This run uses the IHP SG13G2 PDK with a modified .lib file. The gates' delay, capacitance and power values were changed, so the results differ from those of the original IHP SG13G2. The other PDK files (.lef, .gds, wire RC) are unchanged.

$ cat src/rtl/gate_array_pkg.sv
// gate_array_pkg: op encoding and gate delays (in inverter units) for gate_array.
package gate_array_pkg;
  typedef enum logic [1:0] {OP_INV, OP_NAND2, OP_NOR2, OP_XOR2} op_e;
  localparam int UNITS_INV   = 1;
  localparam int UNITS_NAND2 = 2;
  localparam int UNITS_NOR2  = 2;
  localparam int UNITS_XOR2  = 4;
  localparam int UNITS_MAX   = 4;
  function automatic int op_units(op_e op);
    return op == OP_INV ? UNITS_INV : op == OP_NAND2 ? UNITS_NAND2 :
           op == OP_NOR2 ? UNITS_NOR2 : UNITS_XOR2;
  endfunction
endpackage

$ cat src/rtl/gate_array_popcount.sv
// gate_array_popcount: population count of a WIDTH-bit vector.
//   a_i   : input vector
//   cnt_o : number of set bits in a_i
module gate_array_popcount #(
  parameter int WIDTH = 8
) (
  input  logic [WIDTH-1:0]             a_i,
  output logic [$clog2(WIDTH+1)-1:0]   cnt_o
);
  always_comb begin
    cnt_o = '0;
    for (int i = 0; i < WIDTH; i++) cnt_o = cnt_o + $bits(cnt_o)'(a_i[i]);
  end
endmodule

$ cat src/rtl/gate_array.sv
// gate_array: WIDTH-lane INV/NAND2/NOR2/XOR2 array with op-dependent pipeline latency.
//   clk, rst_n            : clock, synchronous active-low reset
//   in_valid/in_ready     : operand handshake; in_ready depends on in_op and ordering state only
//   in_op, in_a, in_b     : op select and operands
//   out_valid, out_data   : one-cycle result pulse; out_data holds between pulses
//   cnt_clr, toggle_cnt   : result toggle counter, present only with GATE_ARRAY_TOGGLE_CNT_EN
module gate_array
  import gate_array_pkg::*;
#(
  parameter int WIDTH      = 8,
  parameter int UNIT_DELAY = 1,
  parameter int CNT_W      = 16
) (
  input  logic             clk,
  input  logic             rst_n,
  input  logic             in_valid,
  output logic             in_ready,
  input  logic [1:0]       in_op,
  input  logic [WIDTH-1:0] in_a,
  input  logic [WIDTH-1:0] in_b,
  output logic             out_valid,
  output logic [WIDTH-1:0] out_data
`ifdef GATE_ARRAY_TOGGLE_CNT_EN
  ,
  input  logic             cnt_clr,
  output logic [CNT_W-1:0] toggle_cnt
`endif
);
  localparam int MAXL = UNITS_MAX * UNIT_DELAY;
  localparam int LW   = $clog2(MAXL + 1);
  if (UNIT_DELAY < 1 || CNT_W < 1) begin : g_bad_param
    $error("gate_array: UNIT_DELAY and CNT_W must be at least 1");
  end
  op_e              op;
  logic [LW-1:0]    lat, rem_q, rem_d;
  logic [WIDTH-1:0] res, out_data_q, out_data_d;
  logic             acc;
  // Slot j holds a result that becomes visible j edges from now; slot 0 is the output.
  logic [MAXL-1:0]  v_q, v_d;
  logic [WIDTH-1:0] d_q [MAXL];
  logic [WIDTH-1:0] d_d [MAXL];
  always_comb begin
    op  = op_e'(in_op);
    res = op == OP_INV ? ~in_a : op == OP_NAND2 ? ~(in_a & in_b) :
          op == OP_NOR2 ? ~(in_a | in_b) : in_a ^ in_b;
    lat = LW'(op_units(op) * UNIT_DELAY);
  end
  // Only ordering state gates acceptance, so no in_valid -> in_ready path exists.
  assign in_ready = rst_n && (lat > rem_q);
  assign acc      = in_valid && in_ready;
  always_comb begin
    v_d = {1'b0, v_q[MAXL-1:1]};
    for (int j = 0; j < MAXL - 1; j++) d_d[j] = d_q[j+1];
    d_d[MAXL-1] = '0;
    for (int j = 0; j < MAXL; j++) begin
      if (acc && lat == LW'(j + 1)) begin
        v_d[j] = 1'b1;
        d_d[j] = res;
      end
    end
    out_data_d = v_d[0] ? d_d[0] : out_data_q;
    rem_d      = acc ? lat - 1'b1 : rem_q == '0 ? '0 : rem_q - 1'b1;
  end
  always_ff @(posedge clk) begin
    if (!rst_n) begin
      v_q        <= '0;
      rem_q      <= '0;
      out_data_q <= '0;
    end else begin
      v_q        <= v_d;
      rem_q      <= rem_d;
      out_data_q <= out_data_d;
    end
  end
  always_ff @(posedge clk) d_q <= d_d;
  assign out_valid = v_q[0];
  assign out_data  = out_data_q;
`ifdef GATE_ARRAY_TOGGLE_CNT_EN
  logic [$clog2(WIDTH+1)-1:0] pc;
  logic [CNT_W:0]             sum;
  logic [CNT_W-1:0]           cnt_q, cnt_d;
  gate_array_popcount #(.WIDTH(WIDTH)) u_popcount (
    .a_i   (d_d[0] ^ out_data_q),
    .cnt_o (pc)
  );
  always_comb begin
    sum   = {1'b0, cnt_q} + (CNT_W + 1)'(pc);
    cnt_d = cnt_clr ? '0 : v_d[0] ? (sum[CNT_W] ? '1 : sum[CNT_W-1:0]) : cnt_q;
  end
  always_ff @(posedge clk) begin
    if (!rst_n) cnt_q <= '0;
    else        cnt_q <= cnt_d;
  end
  assign toggle_cnt = cnt_q;
`endif
endmodule
$ cat config.mk
export PLATFORM = ihp-sg13g2
export DESIGN_NAME = gate_array
export DESIGN_NICKNAME = d
export VERILOG_FILES = /design/src/rtl/gate_array_pkg.sv /design/src/rtl/gate_array_popcount.sv /design/src/rtl/gate_array.sv
export SDC_FILE = /design/constraint.sdc
export NUM_CORES = 1
export LEC_CHECK = 0
export ABC_AREA = 1
export BUFFER_PORTS_ARGS = -buffer_cell sg13g2_buf_2
export CAP_MARGIN = 25
export CORE_MARGIN = 18
export CORE_UTILIZATION = 47
export DETAILED_ROUTE_END_ITERATION = 6
export GPL_ROUTABILITY_DRIVEN = 0
export LIB_FILES = /design/modified/sg13g2_stdcell_typ_1p20V_25C.lib
export PLACE_DENSITY = 0.69
export SETUP_SLACK_MARGIN = 0.15
export SYNTH_ARGS = -nofsm -noshare
export SYNTH_HDL_FRONTEND = slang
export SYNTH_SLANG_ARGS = --single-unit
$ cat constraint.sdc
create_clock -name clk -period 0.8 [get_ports clk]
set_input_delay 0.08 -clock clk [delete_from_list [all_inputs] [get_ports clk]]
set_output_delay 0.08 -clock clk [all_outputs]
set_load 0.05 [all_outputs]
$ cat ihp-sg13g2_excerpts/config.mk
# Some lines of ihp-sg13g2/config.mk
# A value set with ?= is a default, which the design's own settings replace.
export DONT_USE_CELLS += \
sg13g2_lgcp_1 \
sg13g2_sighold \
sg13g2_slgcp_1 \
sg13g2_dfrbp_2
export IO_PLACER_V ?= Metal2
export IO_PLACER_H ?= Metal3
export MIN_ROUTING_LAYER    ?= Metal2
export MAX_ROUTING_LAYER    ?= Metal5
$ cat ihp-sg13g2_excerpts/tech.lef
# Some lines of ihp-sg13g2/lef/sg13g2_tech.lef
LAYER Metal2
  TYPE ROUTING ;
  DIRECTION VERTICAL ;
  PITCH 0.48 ;
  WIDTH 0.20 ;
END Metal2
LAYER Metal3
  TYPE ROUTING ;
  DIRECTION HORIZONTAL ;
  PITCH 0.42 ;
  WIDTH 0.20 ;
END Metal3
LAYER Metal4
  TYPE ROUTING ;
  DIRECTION VERTICAL ;
  PITCH 0.48 ;
  WIDTH 0.20 ;
END Metal4
LAYER Metal5
  TYPE ROUTING ;
  DIRECTION HORIZONTAL ;
  PITCH 0.42 ;
  WIDTH 0.20 ;
END Metal5
# Some lines of ihp-sg13g2/lef/sg13g2_stdcell.lef
SITE CoreSite
  CLASS CORE ;
  SIZE 0.48 BY 3.78 ;
END CoreSite
$ cat ihp-sg13g2_excerpts/setRC.tcl
# Some lines of ihp-sg13g2/setRC.tcl
# Resistance in kohm and capacitance in pF, per um of wire. Final timing uses extracted values instead.
set_layer_rc -layer Metal2 -resistance 2.53519E-03 -capacitance 1.69121E-04
set_layer_rc -layer Metal3 -resistance 1.54329E-03 -capacitance 1.82832E-04
set_layer_rc -layer Metal4 -resistance 6.31424E-04 -capacitance 1.66454E-04
set_layer_rc -layer Metal5 -resistance 6.84051E-04 -capacitance 8.57431E-05
set_wire_rc -signal -resistance 2.07259E-03 -capacitance 1.73072E-04
set_wire_rc -clock -resistance 2.48603E-03 -capacitance 1.44812E-04
$ cat ihp-sg13g2_excerpts/modified/cells.lib
/* modified .lib: these are not the original PDK's values */
/* Excerpt of the modified library that the flow read. It holds, for a selection of cell families,
   the type with the most total area after synthesis of the first run. It also covers part of the
   worst setup path after synthesis of the first run. Some of that path's arcs have their delay
   table, with only the index points near the path's slews and loads. The other tables are samples,
   cut to their first index points. Other cells, attributes and tables are omitted. */
/* /design/modified/sg13g2_stdcell_typ_1p20V_25C.lib (modified) */
library (sg13g2_stdcell_typ_1p20V_25C) {
  delay_model : table_lookup;
  capacitive_load_unit (1,pf);
  leakage_power_unit : "1pW";
  time_unit : "1ns";
  voltage_unit : "1V";
  input_threshold_pct_fall : 50;
  input_threshold_pct_rise : 50;
  nom_voltage : 1.2;
  output_threshold_pct_fall : 50;
  output_threshold_pct_rise : 50;
  slew_lower_threshold_pct_fall : 20;
  slew_lower_threshold_pct_rise : 20;
  slew_upper_threshold_pct_fall : 80;
  slew_upper_threshold_pct_rise : 80;
  power_lut_template (POWER_7x7ds1) {
    variable_1 : input_transition_time;
    variable_2 : total_output_net_capacitance;
  }
  lu_table_template (TIMING_DELAY_7x7ds1) {
    variable_1 : input_net_transition;
    variable_2 : total_output_net_capacitance;
  }
  power_lut_template (passive_POWER_7x1ds1) {
    variable_1 : input_transition_time;
  }
  cell (sg13g2_a21oi_2) {
    area : 14.5152;
    cell_leakage_power : 286.183;
    pin (Y) {
      direction : "output";
      function : "!((A1*A2)+B1)";
      timing () {
        related_pin : "A1";
        timing_sense : negative_unate;
        timing_type : combinational;
        cell_rise (TIMING_DELAY_7x7ds1) {
          index_1 ("0.0186, 0.0966");
          index_2 ("0.001, 0.0468");
          values ( \
            "0.0311631, 0.13032", \
            "0.0491275, 0.153952" \
          );
        }
      }
      internal_power () {
        related_pin : "B1";
        rise_power (POWER_7x7ds1) {
          index_1 ("0.0186, 0.0966, 0.174");
          index_2 ("0.001, 0.0468");
          values ( \
            "0.0085438, 0.0105093", \
            "0.00851739, 0.00965917", \
            "0.00941937, 0.00918821" \
          );
        }
      }
    }
    pin (A1) {
      direction : "input";
      capacitance : 0.00476669;
      rise_capacitance : 0.00472165;
      fall_capacitance : 0.00481173;
    }
    pin (A2) {
      direction : "input";
      capacitance : 0.00498583;
      rise_capacitance : 0.00506052;
      fall_capacitance : 0.00491114;
    }
    pin (B1) {
      direction : "input";
      capacitance : 0.00462489;
      rise_capacitance : 0.00474095;
      fall_capacitance : 0.00450882;
    }
  }
  cell (sg13g2_and3_1) {
    area : 12.7008;
    cell_leakage_power : 180.394;
    pin (X) {
      direction : "output";
      function : "(A*B*C)";
      timing () {
        related_pin : "A";
        timing_sense : positive_unate;
        timing_type : combinational;
        cell_rise (TIMING_DELAY_7x7ds1) {
          index_1 ("0.0186, 0.0966, 0.174");
          index_2 ("0.001, 0.0234");
          values ( \
            "0.0791124, 0.145647", \
            "0.107096, 0.17408", \
            "0.127467, 0.195802" \
          );
        }
      }
    }
    pin (A) {
      direction : "input";
      capacitance : 0.00271322;
      rise_capacitance : 0.0027056;
      fall_capacitance : 0.00272083;
    }
    pin (B) {
      direction : "input";
      capacitance : 0.00269042;
      rise_capacitance : 0.00273549;
      fall_capacitance : 0.00264535;
    }
    pin (C) {
      direction : "input";
      capacitance : 0.00269905;
      rise_capacitance : 0.00275697;
      fall_capacitance : 0.00264113;
    }
  }
  cell (sg13g2_buf_16) {
    area : 45.36;
    cell_leakage_power : 1011.33;
    pin (X) {
      direction : "output";
      function : "A";
    }
    pin (A) {
      direction : "input";
      capacitance : 0.0122759;
      rise_capacitance : 0.0124818;
      fall_capacitance : 0.0120701;
    }
  }
  cell (sg13g2_buf_4) {
    area : 14.5152;
    pin (X) {
      direction : "output";
      function : "A";
      timing () {
        related_pin : "A";
        timing_sense : positive_unate;
        timing_type : combinational;
        cell_fall (TIMING_DELAY_7x7ds1) {
          index_1 ("0.0186, 0.0966, 0.174");
          index_2 ("0.001, 0.0936");
          values ( \
            "0.0437112, 0.0886522", \
            "0.0698916, 0.115539", \
            "0.0871675, 0.134275" \
          );
        }
      }
    }
    pin (A) {
      direction : "input";
      capacitance : 0.00266555;
      rise_capacitance : 0.00277862;
      fall_capacitance : 0.00255248;
    }
  }
  cell (sg13g2_dfrbpq_1) {
    area : 48.9888;
    cell_leakage_power : 342.046;
    pin (Q) {
      direction : "output";
      function : "IQ";
      timing () {
        related_pin : "CLK";
        timing_sense : non_unate;
        timing_type : rising_edge;
        cell_fall (TIMING_DELAY_7x7ds1) {
          index_1 ("0.0186, 0.0966, 0.174");
          index_2 ("0.001, 0.0234");
          values ( \
            "0.112628, 0.152656", \
            "0.140083, 0.180203", \
            "0.158539, 0.198638" \
          );
        }
      }
    }
    pin (CLK) {
      direction : "input";
      capacitance : 0.00221574;
      rise_capacitance : 0.00237548;
      fall_capacitance : 0.00202938;
      internal_power () {
        rise_power (passive_POWER_7x1ds1) {
          index_1 ("0.0186, 0.0966");
          values ( \
            "0.0178958, 0.01727" \
          );
        }
      }
    }
    pin (D) {
      direction : "input";
      capacitance : 0.0011357;
      rise_capacitance : 0.00112762;
      fall_capacitance : 0.00114378;
    }
    pin (RESET_B) {
      direction : "input";
      capacitance : 0.00406933;
      rise_capacitance : 0.00407727;
      fall_capacitance : 0.0040627;
    }
    ff (IQ,IQN) {
      clear : "RESET_B'";
      clocked_on : "CLK";
      next_state : "D";
    }
  }
  cell (sg13g2_inv_1) {
    area : 5.4432;
    cell_leakage_power : 47.2524;
    pin (Y) {
      direction : "output";
      function : "!(A)";
    }
    pin (A) {
      direction : "input";
      capacitance : 0.00206456;
      rise_capacitance : 0.00210182;
      fall_capacitance : 0.00202731;
    }
  }
  cell (sg13g2_inv_2) {
    area : 7.2576;
    pin (Y) {
      direction : "output";
      function : "!(A)";
      timing () {
        related_pin : "A";
        timing_sense : negative_unate;
        timing_type : combinational;
        cell_fall (TIMING_DELAY_7x7ds1) {
          index_1 ("0.0186, 0.0966");
          index_2 ("0.001, 0.0468");
          values ( \
            "0.0153995, 0.0637835", \
            "0.0304541, 0.104352" \
          );
        }
      }
    }
    pin (A) {
      direction : "input";
      capacitance : 0.00408591;
      rise_capacitance : 0.00415901;
      fall_capacitance : 0.00401281;
    }
  }
  cell (sg13g2_nand2_1) {
    area : 7.2576;
    cell_leakage_power : 100.745;
    pin (Y) {
      direction : "output";
      function : "!(A*B)";
      internal_power () {
        related_pin : "B";
        rise_power (POWER_7x7ds1) {
          index_1 ("0.0186, 0.0966, 0.174");
          index_2 ("0.001, 0.0234, 0.039");
          values ( \
            "0.00339513, 0.00365192, 0.00360896", \
            "0.00312961, 0.00341498, 0.00342403", \
            "0.0033321, 0.00330765, 0.00337224" \
          );
        }
      }
    }
    pin (A) {
      direction : "input";
      capacitance : 0.00259734;
      rise_capacitance : 0.00263488;
      fall_capacitance : 0.0025598;
    }
    pin (B) {
      direction : "input";
      capacitance : 0.00268031;
      rise_capacitance : 0.00278643;
      fall_capacitance : 0.00257418;
    }
  }
  cell (sg13g2_nand4_1) {
    area : 10.8864;
    pin (Y) {
      direction : "output";
      function : "!(A*B*C*D)";
      timing () {
        related_pin : "A";
        timing_sense : negative_unate;
        timing_type : combinational;
        cell_fall (TIMING_DELAY_7x7ds1) {
          index_1 ("0.0186, 0.0966");
          index_2 ("0.001, 0.0234");
          values ( \
            "0.0422852, 0.174795", \
            "0.06163, 0.199431" \
          );
        }
      }
    }
    pin (A) {
      direction : "input";
      capacitance : 0.00258393;
      rise_capacitance : 0.00261222;
      fall_capacitance : 0.00255562;
    }
    pin (B) {
      direction : "input";
      capacitance : 0.00270931;
      rise_capacitance : 0.00279628;
      fall_capacitance : 0.00262232;
    }
    pin (C) {
      direction : "input";
      capacitance : 0.00272616;
      rise_capacitance : 0.00282458;
      fall_capacitance : 0.00262775;
    }
    pin (D) {
      direction : "input";
      capacitance : 0.00269941;
      rise_capacitance : 0.00280914;
      fall_capacitance : 0.00258968;
    }
  }
  cell (sg13g2_nor2_2) {
    area : 10.8864;
    cell_leakage_power : 177.471;
    pin (Y) {
      direction : "output";
      function : "!(A+B)";
      timing () {
        related_pin : "A";
        timing_sense : negative_unate;
        timing_type : combinational;
        cell_rise (TIMING_DELAY_7x7ds1) {
          index_1 ("0.0186, 0.0966");
          index_2 ("0.001, 0.0234");
          values ( \
            "0.0417583, 0.112575", \
            "0.0664918, 0.145112" \
          );
        }
      }
    }
    pin (A) {
      direction : "input";
      capacitance : 0.00504889;
      rise_capacitance : 0.00500911;
      fall_capacitance : 0.00508866;
    }
    pin (B) {
      direction : "input";
      capacitance : 0.00487576;
      rise_capacitance : 0.00500347;
      fall_capacitance : 0.00474803;
    }
  }
  cell (sg13g2_o21ai_1) {
    area : 9.072;
    cell_leakage_power : 121.574;
    pin (Y) {
      direction : "output";
      function : "!((A1+A2)*B1)";
      timing () {
        related_pin : "A2";
        timing_sense : negative_unate;
        timing_type : combinational;
        cell_rise (TIMING_DELAY_7x7ds1) {
          index_1 ("0.0186, 0.0966");
          index_2 ("0.001, 0.0234");
          values ( \
            "0.046787, 0.173091", \
            "0.0703179, 0.201594" \
          );
        }
      }
    }
    pin (A1) {
      direction : "input";
      capacitance : 0.00337155;
      rise_capacitance : 0.00346418;
      fall_capacitance : 0.00327892;
    }
    pin (A2) {
      direction : "input";
      capacitance : 0.0033406;
      rise_capacitance : 0.00352754;
      fall_capacitance : 0.00315366;
    }
    pin (B1) {
      direction : "input";
      capacitance : 0.00320963;
      rise_capacitance : 0.00329962;
      fall_capacitance : 0.00311964;
    }
  }
  cell (sg13g2_tiehi) {
    area : 7.2576;
    cell_leakage_power : 58.6468;
    pin (L_HI) {
      direction : "output";
      function : "1";
    }
  }
}
The following results are with the modified .lib, not the original.
# ---- After elaboration in Yosys (flattened, before gate mapping)
# Cells that the tools add are included.
dict set report word_totals {
  regBits 39
  latch_bits 0
  ramBits 0
  romBits 0
  in_bits 21
  output_inout_bits 10
  wordCells 44
  mem_count 0
}
dict set report op_classes {
  addsub 2
  n_mul 0
  n_div 0
  magnitude_cmp 1
  eq_ne 6
  n_shift 0
  mux 15
  bitwise 6
  reduce_logical 8
}
# operator count
set ops {}
lappend ops {{8-bit two-way mux} 6}
lappend ops {{8-bit NOT} 3}
lappend ops {{3-bit two-way mux} 5}
lappend ops {{8-bit bitwise AND} 1}
lappend ops {{8-bit bitwise OR} 1}
lappend ops {{8-bit bitwise XOR} 1}
lappend ops {{3-bit by 2-bit == test with 1-bit output (second input constant)} 2}
lappend ops {{1-bit logical AND} 6}
lappend ops {{3-bit by 1-bit subtractor with 3-bit output (second input constant)} 2}
lappend ops {{1-bit two-way mux} 4}
lappend ops {{3-bit by 1-bit == test with 1-bit output (second input constant)} 1}
lappend ops {{3-bit == test (second input constant)} 1}
lappend ops {{3-bit greater-than comparator} 1}
lappend ops {{3-bit logical NOT} 1}
lappend ops {{2-bit by 1-bit == test with 1-bit output (second input constant)} 1}
lappend ops {{2-bit == test (second input constant)} 1}
lappend ops {{2-bit logical NOT} 1}

# ---- Depth between registers and ports, before layout
# Gate-level depths: netlist of the first run.
dict set report logic_depth {
  word_depth 9
  mapped_depth 11
}

# ---- Worst setup path before layout of the first run
# OpenSTA, ideal clock, no wires.
dict set report synth_timing {
  path_kind {register -> register}
  from {register rem_q[1]}
  to {register d_q[16] (netlist name)}
  setup_time_ns 0.089
  arrival_time_ns 0.573
  required_ns 0.711
  path_slack_ns 0.138
  stages_incl_launch_ff 11
  path_buffers 3
  cell_sequence {dfrbpq_1 > inv_2 > nand2_2 > nand2_1 > inv_2 > a21oi_2 > buf_8 > nand4_1 > buf_4 > buf_8 > o21ai_1}
}
# element line
set synth_rtl {}
lappend synth_rtl {{start, declared} gate_array.sv:35} ;# logic [LW-1:0] lat, rem_q, rem_d;
lappend synth_rtl {{start signal, assigned} gate_array.sv:71} ;# rem_q <= rem_d;
lappend synth_rtl {{end signal, assigned} gate_array.sv:75} ;# always_ff @(posedge clk) d_q <= d_d;
lappend synth_rtl {{end, declared} gate_array.sv:40} ;# logic [WIDTH-1:0] d_q [MAXL];

# ---- Worst setup path in the final report of the first run
dict set report layout_timing {
  from {register rem_q[1]}
  to {register v_q[1]}
}
dict set report layout_between {
  elab_chain_cells 5
}
# element line
set layout_lines {}
lappend layout_lines {{3-bit greater-than comparator} gate_array.sv:49} ;# assign in_ready = rst_n && (lat > rem_q);
lappend layout_lines {{1-bit logical AND} gate_array.sv:49}
lappend layout_lines {{1-bit logical AND} gate_array.sv:50} ;# assign acc = in_valid && in_ready;
lappend layout_lines {{1-bit logical AND} gate_array.sv:56} ;# if (acc && lat == LW'(j + 1)) begin
lappend layout_lines {{1-bit two-way mux} gate_array.sv:56}
lappend layout_lines {{end signal, assigned} gate_array.sv:70} ;# v_q <= v_d;
lappend layout_lines {{end, declared} gate_array.sv:39} ;# logic [MAXL-1:0] v_q, v_d;
# Every way passes these cells.
# A chain may end at the register's enable or synchronous reset.

# ---- The excerpt's cells in the synthesized netlist of the first run
# cell_type count area_um2
set synth_cells_by_type {}
lappend synth_cells_by_type {dfrbpq_1 39 1910.6}
lappend synth_cells_by_type {nand2_1 74 537.1}
lappend synth_cells_by_type {a21oi_2 9 130.6}
lappend synth_cells_by_type {nand4_1 10 108.9}
lappend synth_cells_by_type {o21ai_1 11 99.8}
lappend synth_cells_by_type {inv_1 17 92.5}
lappend synth_cells_by_type {buf_16 2 90.7}
lappend synth_cells_by_type {inv_2 5 36.3}
lappend synth_cells_by_type {buf_4 2 29.0}
lappend synth_cells_by_type {and3_1 1 12.7}
lappend synth_cells_by_type {nor2_2 1 10.9}
lappend synth_cells_by_type {tiehi 1 7.3}
lappend synth_cells_by_type {{other types (6)} 50 495.3}
lappend synth_cells_by_type {total 222 3561.7}

# ---- Cell delays on the worst setup path before layout of the first run
# OpenSTA, ideal clock, no wires.
dict set report synth_launch {
  path_kind {register -> register}
  launch_clock_arrival_ns 0.0000
}
# cell_type pins edges in_slew_ns fanout load_cap_pF cell_delay_ns
set synth_arcs {}
lappend synth_arcs {dfrbpq_1 {CLK -> Q} {rise -> fall} 0.0000 3 0.0098 0.1219}
lappend synth_arcs {inv_2 {A -> Y} {fall -> rise} 0.0291 2 0.0084 0.0279}
lappend synth_arcs {nand2_2 {A -> Y} {rise -> fall} 0.0236 3 0.0084 0.0338}
lappend synth_arcs {nand2_1 {A -> Y} {fall -> rise} 0.0283 1 0.0042 0.0257}
lappend synth_arcs {inv_2 {A -> Y} {rise -> fall} 0.0250 2 0.0074 0.0237}
lappend synth_arcs {a21oi_2 {A1 -> Y} {fall -> rise} 0.0166 2 0.0089 0.0478}
lappend synth_arcs {buf_8 {A -> X} {rise -> rise} 0.0477 10 0.0735 0.0690}
lappend synth_arcs {nand4_1 {A -> Y} {rise -> fall} 0.0353 1 0.0026 0.0557}
lappend synth_arcs {buf_4 {A -> X} {fall -> fall} 0.0546 8 0.0240 0.0670}
lappend synth_arcs {buf_8 {A -> X} {fall -> fall} 0.0239 10 0.0303 0.0531}
lappend synth_arcs {o21ai_1 {A2 -> Y} {fall -> rise} 0.0189 1 0.0011 0.0476}
dict set report synth_path_end {
  arrival_time_ns 0.5732
  required_ns 0.7107
  path_slack_ns 0.1376
}

The following results are with the modified .lib, not the original.
==> metrics.yaml, run 1 <==
outcome:
  status: "complete, no violations"
setup_path:
  end_kind: "register"
  crit_path_cell_trace: "inv_4 > o21ai_1 > a21oi_2 > nand4_1 > buf_2 > buf_1 > buf_1 > buf_1 > buf_1 > a21oi_2"
  slowest_delay_ns: 0.14
  cpMaxStageDelayCell: "dfrbpq_2"
  cp_common_cell: "buf_1"
  cp_max_fo: 4
  worstPathRequired_ns: 0.85
  path_class: "register to register"
  start_kind: "register"
  cp_data_arrival_time_ns: 0.80
clock_tree:
  cts.clk_slew.worst_paths_ns: 0.03
  cts.path.max_buffers: 2
  cts_buffers: 9
  clock_sinks: 39
  root_buffer: "buf_4"
  insertion_delay_ns: 0.14
  hold_buffers: 0
  cts_max_level: 3
  cts_tree: "built"
timing:
  max_freq_mhz: 1341
  drv_fanout: 0
  post-route-period-util_pct: 93.24
  skew_ns: 0.003611
  finalWorstSetupSlack_ns: 0.05410
  setup_tns_ns: 0
  hold_violations: 0
  worst_pin_slew_ns: 0.1384
  slew_headroom_pct: 94.48
  setup_viol: 0
  min_period_ns: 0.7459
  finalMaxSlewViolations: 0
  rsz0062_at_grt: "true"
die:
  die_h_um: 123.1
  rows: 22
  die_w_um: 123.1
  dieArea_um2: 15140
  nWellTaps: 0
  initial_utilization_pct: 49.57
  io-pin-count: 31
  coreArea_um2: 7185
run:
  cap_violations: 0
global_routing:
  grt_max_degree: 9
  antenna_found_initial: 0
  grt_pass1_wl_mm: 8.935
  global_route.usage.total_pct: 5.321
  grt-ovfl-total: 0
  grt_pass1_vias: 1561
finish:
  area_growth_pct: 28.48
  drive_above_1_share_pct: 28.92
  diodes: 0
  fin_nets: 354
synth:
  synth_seq_cells: 39
  ys_types: 18
  synth_cells: 222
  postSynthAreaPerCell_um2: 16.04
  synth.largest_area_cell: "dfrbpq_1"
  synth_top_area_share_pct: 53.64
  netlist_area_um2: 3562
  yosys_warnings: 1
  yosysSeqAreaShare_pct: 53.64
  synth_area_leaders: "dfrbpq_1 54%, nand2_1 15%, nand2b_1 8.2%, a21oi_2 3.7%, nand4_1 3.1%"
routing:
  ant_nets: 0
  wl_per_cell_um: 17.69
  dr.pass1.iters: 4
  drt_iter0_drc: 72
  vias: 1597
  viasPerCell: 4.810
  remaining_drc_errors: 0
  routed_wl_mm: 5.872
pwr:
  power_density_nw_per_um2: 1295
  fin_total_pwr_uw: 5926
  ir_drop_mv: 8.740
  p_leak_uw: 0.1803
placed_design:
  dp_slack_ns: 0.04256
  portBuffers: 30
  dp_hpwl_mm: 4.116
min_path:
  hp-class: "input port to register"
## cell type report
type | instances | area, um2
Fill cell | 391 | 2609
Clock buffer | 9 | 130.6
Multi-Input combinational cell | 151 | 1403
Timing Repair Buffer | 71 | 702.2
Inverter | 22 | 139.7
Clock inverter | 1 | 5.443
Sequential cell | 39 | 1912
Tie cell | 39 | 283.0
## per-stage QoR
| step | instance area (um2) | std cells | utilization, % | hold WS, ns |
|---|---|---|---|---|
| final | 4576 | 332 | 63.69 | 0.06824 |
| after global routing | 4576 | 332 | 63.69 | 0.05183 |
| after CTS | 4327 | 319 | 60.23 | 0.06452 |
| after detailed placement | 4021 | 296 | 55.96 | 0.1328 |
| after global placement | 4021 | 296 | 55.96 | 0.1330 |
| after floorplan | 3841 | 260 | - | 0.1324 |
## where the power goes
| part | switching (uW) | internal, uW |
|---|---|---|
| Clock | 360 | 655 |
| Sequential | 10.6 | 4410 |
| Combinational | 205 | 282 |
| Total | 576 | 5350 |
## cells in the mapped netlist
| cell | instances |
|---|---|
| nand4_1 | 10 |
| inv_1 | 17 |
| tiehi | 1 |
| o21ai_1 | 11 |
| nand3_1 | 9 |
| a21oi_1 | 3 |
| and3_1 | 1 |
| nor2_2 | 1 |
| inv_2 | 5 |
| dfrbpq_1 | 39 |
| nand2b_1 | 32 |
| a21oi_2 | 9 |
| nand2_2 | 1 |
| buf_1 | 2 |
| nand2_1 | 74 |
| buf_4 | 2 |
| buf_16 | 2 |
| buf_8 | 3 |
## sequential cells by signal (all words and copies together) (netlist names)
name and cells:
d_q 24, rem_q 3, v_q 4, out_data 8
## path summary, 6_finish.rpt
check	depth (start not counted)	from	slack (ns)	to
setup / recovery	10	rem_q[1]$_SDFF_PN0_	0.05	v_q[1]$_SDFF_PN0_
hold / removal	3	rst_n	0.07	rem_q[0]$_SDFF_PN0_
setup reg to reg	10	rem_q[1]$_SDFF_PN0_	0.05	v_q[1]$_SDFF_PN0_
hold reg to reg	0	d_q[4]$_SDFF_PN0_	0.14	d_q[12]$_DFF_P_
## cell usage in the layout (no fill, tap or decap), types with 5 or more instances in the layout
cell / netlist / final
buf_2: 0 / 36
o21ai_1: 11 / 11
nand2b_1: 32 / 32
tiehi: 1 / 39
nand4_1: 10 / 10
inv_1: 17 / 16
buf_1: 2 / 27
nand2_1: 74 / 53
buf_4: 2 / 10
buf_8: 3 / 7
a21oi_2: 9 / 12
nand2_2: 1 / 22
inv_2: 5 / 5
nand3_1: 9 / 9
dfrbpq_1: 39 / 38
## logic make-up (layout without fill, tap and decap cells)
kind of cell,count (synthesis),in the layout,share of synthesized area [%]
AOI/OAI and AO/OA,23,23,7.234
DFF,39,39,53.64
other,1,39,0.2038
buffers and inverters,31,103,9.373
and+or+nand+nor,128,128,29.55
## worst max-delay path: cells and delay by family, from the launching register on
kind / cells / cell delay, ns
buffers and inverters: 6 / 0.25
AOI/OAI and AO/OA: 3 / 0.18
DFF: 1 / 0.14
and+or+nand+nor: 1 / 0.08
## what timing repair did
action	4_1_cts	5_1_grt
gates resized for setup	15	33
setup endpoints to repair	26	28
setup buffers	13	13
pin swaps	1	5
endpoints found under the hold margin	0	0
cloned	0	0
## layer usage
metal	wire, um	up-vias	part of all wire, %	global-route usage, %
Metal2	3194	644	54	13.69
Metal5	0	-	0	0
Metal1	-	909	-	-
Metal4	246	0	4.2	0
Metal3	2431	44	41	8.268
(Power assumes the default switching activity.)
==> run 2, diff against run 1 <==
--- a/config.mk
+++ b/config.mk
@@ -14,7 +14,7 @@
 export GPL_ROUTABILITY_DRIVEN = 0
 export LIB_FILES = /design/modified/sg13g2_stdcell_typ_1p20V_25C.lib
 export PLACE_DENSITY = 0.69
-export SETUP_SLACK_MARGIN = 0.15
+export SETUP_SLACK_MARGIN = 0.5
 export SYNTH_ARGS = -nofsm -noshare
 export SYNTH_HDL_FRONTEND = slang
 export SYNTH_SLANG_ARGS = --single-unit
The following results are with the modified .lib, not the original.
==> run 2 against run 1 <==
Against the previous run: sequential share of layout area shrank 1.5 points; global-route usage grew 0.38 points; wire length grew 3.5%; combinational power grew 11%; worst setup slack gained 0.043 ns; core utilization grew 2.9 points; critical endpoint is now rem_q[1]$_SDFF_PN0_; largest cell class unchanged; largest power group unchanged.
==> metrics.yaml, run 2 (synthesized netlist as in run 1, its figures left out) <==
routing:
  drt_iter0_drc: 68  # was 72
  ant_nets: 0  # unchanged
  viasPerCell: 4.834  # was 4.810
  dr.pass1.iters: 4  # unchanged
  wl_per_cell_um: 17.67  # was 17.69 um
  routed_wl_mm: 6.080  # was 5.872 mm
  vias: 1663  # was 1,597
  remaining_drc_errors: 0  # unchanged
setup_path:
  slowest_delay_ns: 0.13  # was 0.14 ns
  cp-startpoint: "rem_q[1]$_SDFF_PN0_"  # unchanged
  crit_path_cell_trace: "inv_4 > nand2_2 > buf_1 > buf_1 > buf_1 > buf_1 > buf_1 > buf_2 > o21ai_1 > nand3_1 > nand2_1"  # was inv_4 > o21ai_1 > a21oi_2 > nand4_1 > buf_2 > buf_1 > buf_1 > buf_1 > buf_1 > a21oi_2
  cp_common_cell: "buf_1"  # unchanged
  crit_buf_inv: 7  # was 6
  cp-endpoint: "rem_q[1]$_SDFF_PN0_"  # was v_q[1]$_SDFF_PN0_
  cp_max_fo: 2  # was 4
  end_kind: "register"  # unchanged
  cp_data_arrival_time_ns: 0.76  # was 0.80 ns
  cpMaxStageDelayCell: "dfrbpq_2"  # unchanged
  critical-path-top-delay-family: "buffers and inverters"  # unchanged
  path_class: "register to register"  # unchanged
  reg2reg_to: "rem_q[1]$_SDFF_PN0_"  # was v_q[1]$_SDFF_PN0_
  cp_num_cells: 11  # was 10
  start_kind: "register"  # unchanged
  worstPathRequired_ns: 0.86  # was 0.85 ns
  rrSetupSlack_ns: 0.1  # was 0.05 ns
  r2r_cells: 11  # was 10
  r2r_start: "rem_q[1]$_SDFF_PN0_"  # unchanged
finish:
  layout_commonest_cell: "nand2_1"  # unchanged
  seq_area_um2: 1927  # was 1912 um2
  drive_above_1_share_pct: 29.36  # was 28.92%
  regMostFlops: "d_q"  # unchanged
  area_growth_pct: 34.34  # was 28.48%
  largest_reg_flops: 24  # unchanged
  multi_input_area_um2: 1377  # was 1403 um2
  fillers: 360  # was 391
  fin_nets: 366  # was 354
  layout_common_cells: "60 x nand2_1, 39 x tiehi, 36 x buf_1"  # was 53 x nand2_1, 39 x tiehi, 38 x dfrbpq_1
  postLayoutCoreUtil_pct: 66.59  # was 63.69%
  diodes: 0  # unchanged
timing:
  worst_pin_slew_ns: 0.1367  # was 0.1384 ns
  slew_headroom_pct: 94.55  # was 94.48%
  finalWorstSetupSlack_ns: 0.09755  # was 0.05410 ns
  min_period_ns: 0.7024  # was 0.7459 ns
  skew_ns: 0.002107  # was 0.003611 ns
  rsz0062_at_grt: "true"  # unchanged
  finalMaxSlewViolations: 0  # unchanged
  drv_fanout: 0  # unchanged
  setup_tns_ns: 0  # unchanged
  hold_violations: 0  # unchanged
  post-route-period-util_pct: 87.81  # was 93.24%
  max_freq_mhz: 1424  # was 1341 MHz
  setup_viol: 0  # unchanged
pwr:
  switching_share_pct: 9.530  # was 9.712%
  ir_drop_mv: 8.157  # was 8.740 mV
  power_density_nw_per_um2: 1249  # was 1295 nW/um2
  clock_power_share_pct: 16.7  # was 17.1%
  p_leak_uw: 0.1742  # was 0.1803 uW
  p_switching_uw: 569.4  # was 575.6 uW
  internal_power_uw: 5406  # was 5350 uW
  p_seq_share_pct: 74.2  # was 74.7%
  power_frac_comb_pct: 9.1  # was 8.2%
global_routing:
  grt.busiest_layer: "Metal2"  # unchanged
  grt_pass1_wl_mm: 9.662  # was 8.935 mm
  grtUsagemetal2_pct: 15.68  # was 13.69%
  antenna_found_initial: 0  # unchanged
  grt_max_degree: 9  # unchanged
  grt-ovfl-total: 0  # unchanged
  grt_util_metal3_pct: 8.084  # was 8.268%
  grt_pass1_vias: 1643  # was 1,561
  global_route.usage.total_pct: 5.697  # was 5.321%
  grt_use_metal4_pct: 0  # unchanged
clock_tree:
  cts_tree: "built"  # unchanged
  cts_max_level: 3  # unchanged
  clock_sinks: 39  # unchanged
  cts.path.max_buffers: 2  # unchanged
  root_buffer: "buf_4"  # unchanged
  insertion_delay_ns: 0.14  # about the same
  cts.clk_slew.worst_paths_ns: 0.03  # about the same
  cts_buffers: 9  # unchanged
  hold_buffers: 0  # unchanged
die:
  die_h_um: 123.1  # unchanged
  initial_utilization_pct: 49.57  # unchanged
  dieArea_um2: 15140  # unchanged
  coreArea_um2: 7185  # unchanged
  io-pin-count: 31  # unchanged
  rows: 22  # unchanged
  nWellTaps: 0  # unchanged
  die_w_um: 123.1  # unchanged
placed_design:
  dp_slack_ns: 0.05500  # was 0.04256 ns
  portBuffers: 30  # unchanged
  dp_hpwl_mm: 4.159  # was 4.116 mm
min_path:
  hp-class: "input port to register"  # unchanged
outcome:
  status: "complete, no violations"  # unchanged
run:
  cap_violations: 0  # unchanged
run 2: cell count changes in the layout (fill, tap and decap cells not counted), moves of 7 or more:
cell / delta
buf_8: +8
dfrbpq_2: +8
nand2_1: +7
buf_1: +9
dfrbpq_1: -8
nand2_2: -7
run 2: power by group through the flow:
stage	clock network, uW	logic, uW	registers [uW]
after global placement	0	388	4450
after global routing	1100	583	4430
after CTS	1030	515	4430
final	999	541	4430
after detailed placement	0	395	4450
after floorplan	0	295	4480
run 2: cell type report:
class	instances	share of cell area, %
sequential	39	40.27
timing repair buffer	83	19.15
clock inverter	1	0.1138
inverter	22	3.034
clock buffer	9	2.730
multi-input combinational	151	28.78
tie	39	5.916
run 2: per-layer routing:
| metal | wire length [um] | up-vias |
|---|---|---|
| Metal2 | 3584 | 696 |
| Metal1 | - | 933 |
| Metal3 | 2378 | 34 |
| Metal5 | 0 | - |
| Metal4 | 118 | 0 |
run 2: stage by stage:
step	cells	area [um2]	hold WS [ns]	power (uW)
after floorplan	260	3879	0.1324	4778
after global placement	297	4044	0.1327	4842
after detailed placement	297	4044	0.1337	4850
after CTS	339	4707	0.06648	5967
after global routing	344	4785	0.06526	6116
final	344	4785	0.07233	5975
run 2: what timing repair did:
| item | CTS | global route |
|---|---|---|
| pin swaps | 5 | 3 |
| resized for setup | 53 | 13 |
| setup endpoints to repair | 40 | 40 |
| setup buffers | 32 | 5 |
run 2: worst reg2reg max path, stage delays in order, from the launching register on:
cell,delay (ns)
dfrbpq_2,0.13
inv_4,0.02
nand2_2,0.04
buf_1,0.05
buf_1,0.05
buf_1,0.05
buf_1,0.04
buf_1,0.04
buf_2,0.05
o21ai_1,0.06
nand3_1,0.05
nand2_1,0.03
run 2: how the worst min path moves through the flow:
stage,startpoint,end,slack [ns],cells after the start
6_report,rst_n,v_q[2]$_SDFF_PN0_,0.07,3
5_1_grt,rst_n,v_q[2]$_SDFF_PN0_,0.07,3
4_1_cts,rst_n,v_q[2]$_SDFF_PN0_,0.07,3
3_5_place_dp,d_q[0]$_SDFF_PN0_,d_q[8]$_DFF_P_,0.13,0
3_3_place_gp,d_q[1]$_SDFF_PN0_,d_q[9]$_DFF_P_,0.13,0
2_1_floorplan,d_q[2]$_SDFF_PN0_,d_q[10]$_DFF_P_,0.13,0
==> run 3, diff against run 2 <==
==> constraint.sdc (replaced) <==
create_clock -name clk -period 0.9 [get_ports clk]
set_input_delay 0.09 -clock clk [delete_from_list [all_inputs] [get_ports clk]]
set_output_delay 0.09 -clock clk [all_outputs]
set_load 0.05 [all_outputs]
The following results are with the modified .lib, not the original.
==> run 3 against run 2 <==
Against the previous run: core utilization is 0.10 points higher; first-iteration DRC count is 22% higher; wire length is 4.6% lower; clock skew is 0.00081 ns higher; sequential power is 11% lower; clock power is 10% lower; worst hold slack better by 0.0039 ns; critical path depth is 2 higher; final cell count is 3.5% lower; final area is 0.15% higher; largest power group unchanged; combinational power is 11% lower; register-to-register slack better by 0.10 ns.
==> metrics.yaml, run 3 (synthesized netlist as in run 1, its figures left out) <==
outcome:
  status: "complete, no violations"  # unchanged
timing:
  setup_tns_ns: 0  # unchanged
  finalMaxSlewViolations: 0  # unchanged
  max_freq_mhz: 1425  # was 1424 MHz
  worst_pin_slew_ns: 0.1379  # was 0.1367 ns
  post-route-period-util_pct: 78.00  # was 87.81%
  slew_headroom_pct: 94.50  # was 94.55%
  min_period_ns: 0.7020  # was 0.7024 ns
  rsz0062_at_grt: "true"  # unchanged
  hold_violations: 0  # unchanged
  skew_ns: 0.002917  # was 0.002107 ns
  drv_fanout: 0  # unchanged
  setup_viol: 0  # unchanged
routing:
  dr.pass1.iters: 4  # unchanged
  ant_nets: 0  # unchanged
  drt_iter0_drc: 83  # was 68
  routed_wl_mm: 5.800  # was 6.080 mm
  wl_per_cell_um: 17.47  # was 17.67 um
  vias: 1571  # was 1,663
  remaining_drc_errors: 0  # unchanged
  viasPerCell: 4.732  # was 4.834
die:
  die_h_um: 123.1  # unchanged
  dieArea_um2: 15140  # unchanged
  rows: 22  # unchanged
  nWellTaps: 0  # unchanged
  initial_utilization_pct: 49.57  # unchanged
  coreArea_um2: 7185  # unchanged
  die_w_um: 123.1  # unchanged
  io-pin-count: 31  # unchanged
clock_tree:
  cts_max_level: 3  # unchanged
  hold_buffers: 0  # unchanged
  cts.path.max_buffers: 2  # unchanged
  root_buffer: "buf_4"  # unchanged
  cts.clk_slew.worst_paths_ns: 0.03  # about the same
  insertion_delay_ns: 0.14  # about the same
  cts_tree: "built"  # unchanged
  cts_buffers: 9  # unchanged
  clock_sinks: 39  # unchanged
finish:
  final_cell_area_um2: 4792  # was 4785 um2
  layout_commonest_cell: "nand2_1"  # unchanged
  largest_reg_flops: 24  # unchanged
  layout_common_cells: "54 x nand2_1, 39 x tiehi, 32 x nand2b_1"  # was 60 x nand2_1, 39 x tiehi, 36 x buf_1
  seq_area_um2: 1929  # was 1927 um2
  multi_input_area_um2: 1399  # was 1377 um2
  diodes: 0  # unchanged
  fin_nets: 354  # was 366
  fillers: 362  # was 360
  area_growth_pct: 34.54  # was 34.34%
  regMostFlops: "d_q"  # unchanged
  drive_above_1_share_pct: 32.23  # was 29.36%
setup_path:
  start_kind: "register"  # unchanged
  r2r_cells: 13  # was 11
  r2r_start: "rem_q[0]$_SDFF_PN0_"  # was rem_q[1]$_SDFF_PN0_
  cp-startpoint: "rem_q[0]$_SDFF_PN0_"  # was rem_q[1]$_SDFF_PN0_
  worstPathRequired_ns: 0.96  # was 0.86 ns
  slowest_delay_ns: 0.14  # was 0.13 ns
  rrSetupSlack_ns: 0.20  # was 0.1 ns
  crit_buf_inv: 7  # unchanged
  cpMaxStageDelayCell: "dfrbpq_2"  # unchanged
  end_kind: "register"  # unchanged
  cp_data_arrival_time_ns: 0.76  # about the same
  cp_max_fo: 7  # was 2
  path_class: "register to register"  # unchanged
  critical-path-top-delay-family: "buffers and inverters"  # unchanged
  crit_path_cell_trace: "inv_4 > nand2_2 > nand2_2 > inv_4 > a21oi_2 > buf_2 > nand2_2 > inv_2 > nand2_2 > inv_4 > buf_8 > nand2b_1 > inv_1"  # was inv_4 > nand2_2 > buf_1 > buf_1 > buf_1 > buf_1 > buf_1 > buf_2 > o21ai_1 > nand3_1 > nand2_1
  cp_num_cells: 13  # was 11
  cp_common_cell: "nand2_2"  # was buf_1
  reg2reg_to: "d_q[2]$_SDFF_PN0_"  # was rem_q[1]$_SDFF_PN0_
  cp-endpoint: "d_q[2]$_SDFF_PN0_"  # was rem_q[1]$_SDFF_PN0_
global_routing:
  grt-ovfl-total: 0  # unchanged
  grt_pass1_wl_mm: 9.403  # was 9.662 mm
  grt_max_degree: 9  # unchanged
  antenna_found_initial: 0  # unchanged
  grt_pass1_vias: 1595  # was 1,643
  global_route.usage.total_pct: 5.538  # was 5.697%
pwr:
  power_density_nw_per_um2: 1111  # was 1249 nW/um2
  p_leak_uw: 0.1735  # was 0.1742 uW
  ir_drop_mv: 12.67  # was 8.157 mV
placed_design:
  dp_hpwl_mm: 4.122  # was 4.159 mm
  portBuffers: 30  # unchanged
  postPlaceCellArea_um2: 4041  # was 4044 um2
min_path:
  hp-class: "input port to register"  # unchanged
run:
  cap_violations: 0  # unchanged
[run 3: changes by cell type in the layout (fill, tap and decap cells not counted), sizes merged]
cell,delta
buf,-12
[run 3: final cells by class]
cell class,instances,area share [%]
Clock buffer,9,2.726
Clock inverter,1,0.1136
Inverter,22,3.029
Multi-Input combinational cell,151,29.19
Sequential cell,39,40.25
Tie cell,39,5.907
Timing Repair Buffer,71,18.78
[run 3: per-layer routing]
layer   wire length [um]  global-route usage [%]
Metal2              3339                   15.19
Metal3              2335                   7.807
Metal4               125                  0.1222
Metal5                 0                       0
[run 3: power breakdown]
group	internal, uW	switching (uW)
registers	3930	12.6
clock network	582	312
logic	299	184
total	4810	508
[run 3: timing repair]
| item | in CTS | in global routing |
|---|---|---|
| endpoints found under the setup margin | 39 | 40 |
| setup buffers | 20 | 5 |
| pin swaps | 9 | 10 |
| gates resized for setup | 61 | 22 |
[run 3: metrics by stage]
step / total power (uW) / hold slack [ns] / util, % / setup WS (ns) / std cells
after global routing: 5451 / 0.06886 / 66.69 / 0.1437 / 332
after CTS: 5309 / 0.07094 / 64.90 / 0.2318 / 327
after floorplan: 4247 / 0.1324 / - / 0.2394 / 260
final: 5322 / 0.07622 / 66.69 / 0.1980 / 332
after global placement: 4300 / 0.1328 / 56.24 / 0.1679 / 297
after detailed placement: 4308 / 0.1328 / 56.24 / 0.1362 / 297
[run 3: tightest hold or removal path: stages]
cell	delay [ns]
buf_2	0.06
nand2_2	0.03
a21oi_2	0.01
[run 3: worst min-delay path by stage]
stage,startpoint,to,slack (ns),cells past startpoint
CTS,rst_n,rem_q[0]$_SDFF_PN0_,0.07,3
global route,rst_n,rem_q[0]$_SDFF_PN0_,0.07,3
floorplan,d_q[2]$_SDFF_PN0_,d_q[10]$_DFF_P_,0.13,0
finish,rst_n,rem_q[0]$_SDFF_PN0_,0.08,3
global placement,d_q[4]$_SDFF_PN0_,d_q[12]$_DFF_P_,0.13,0
detailed placement,d_q[6]$_SDFF_PN0_,d_q[14]$_DFF_P_,0.13,0
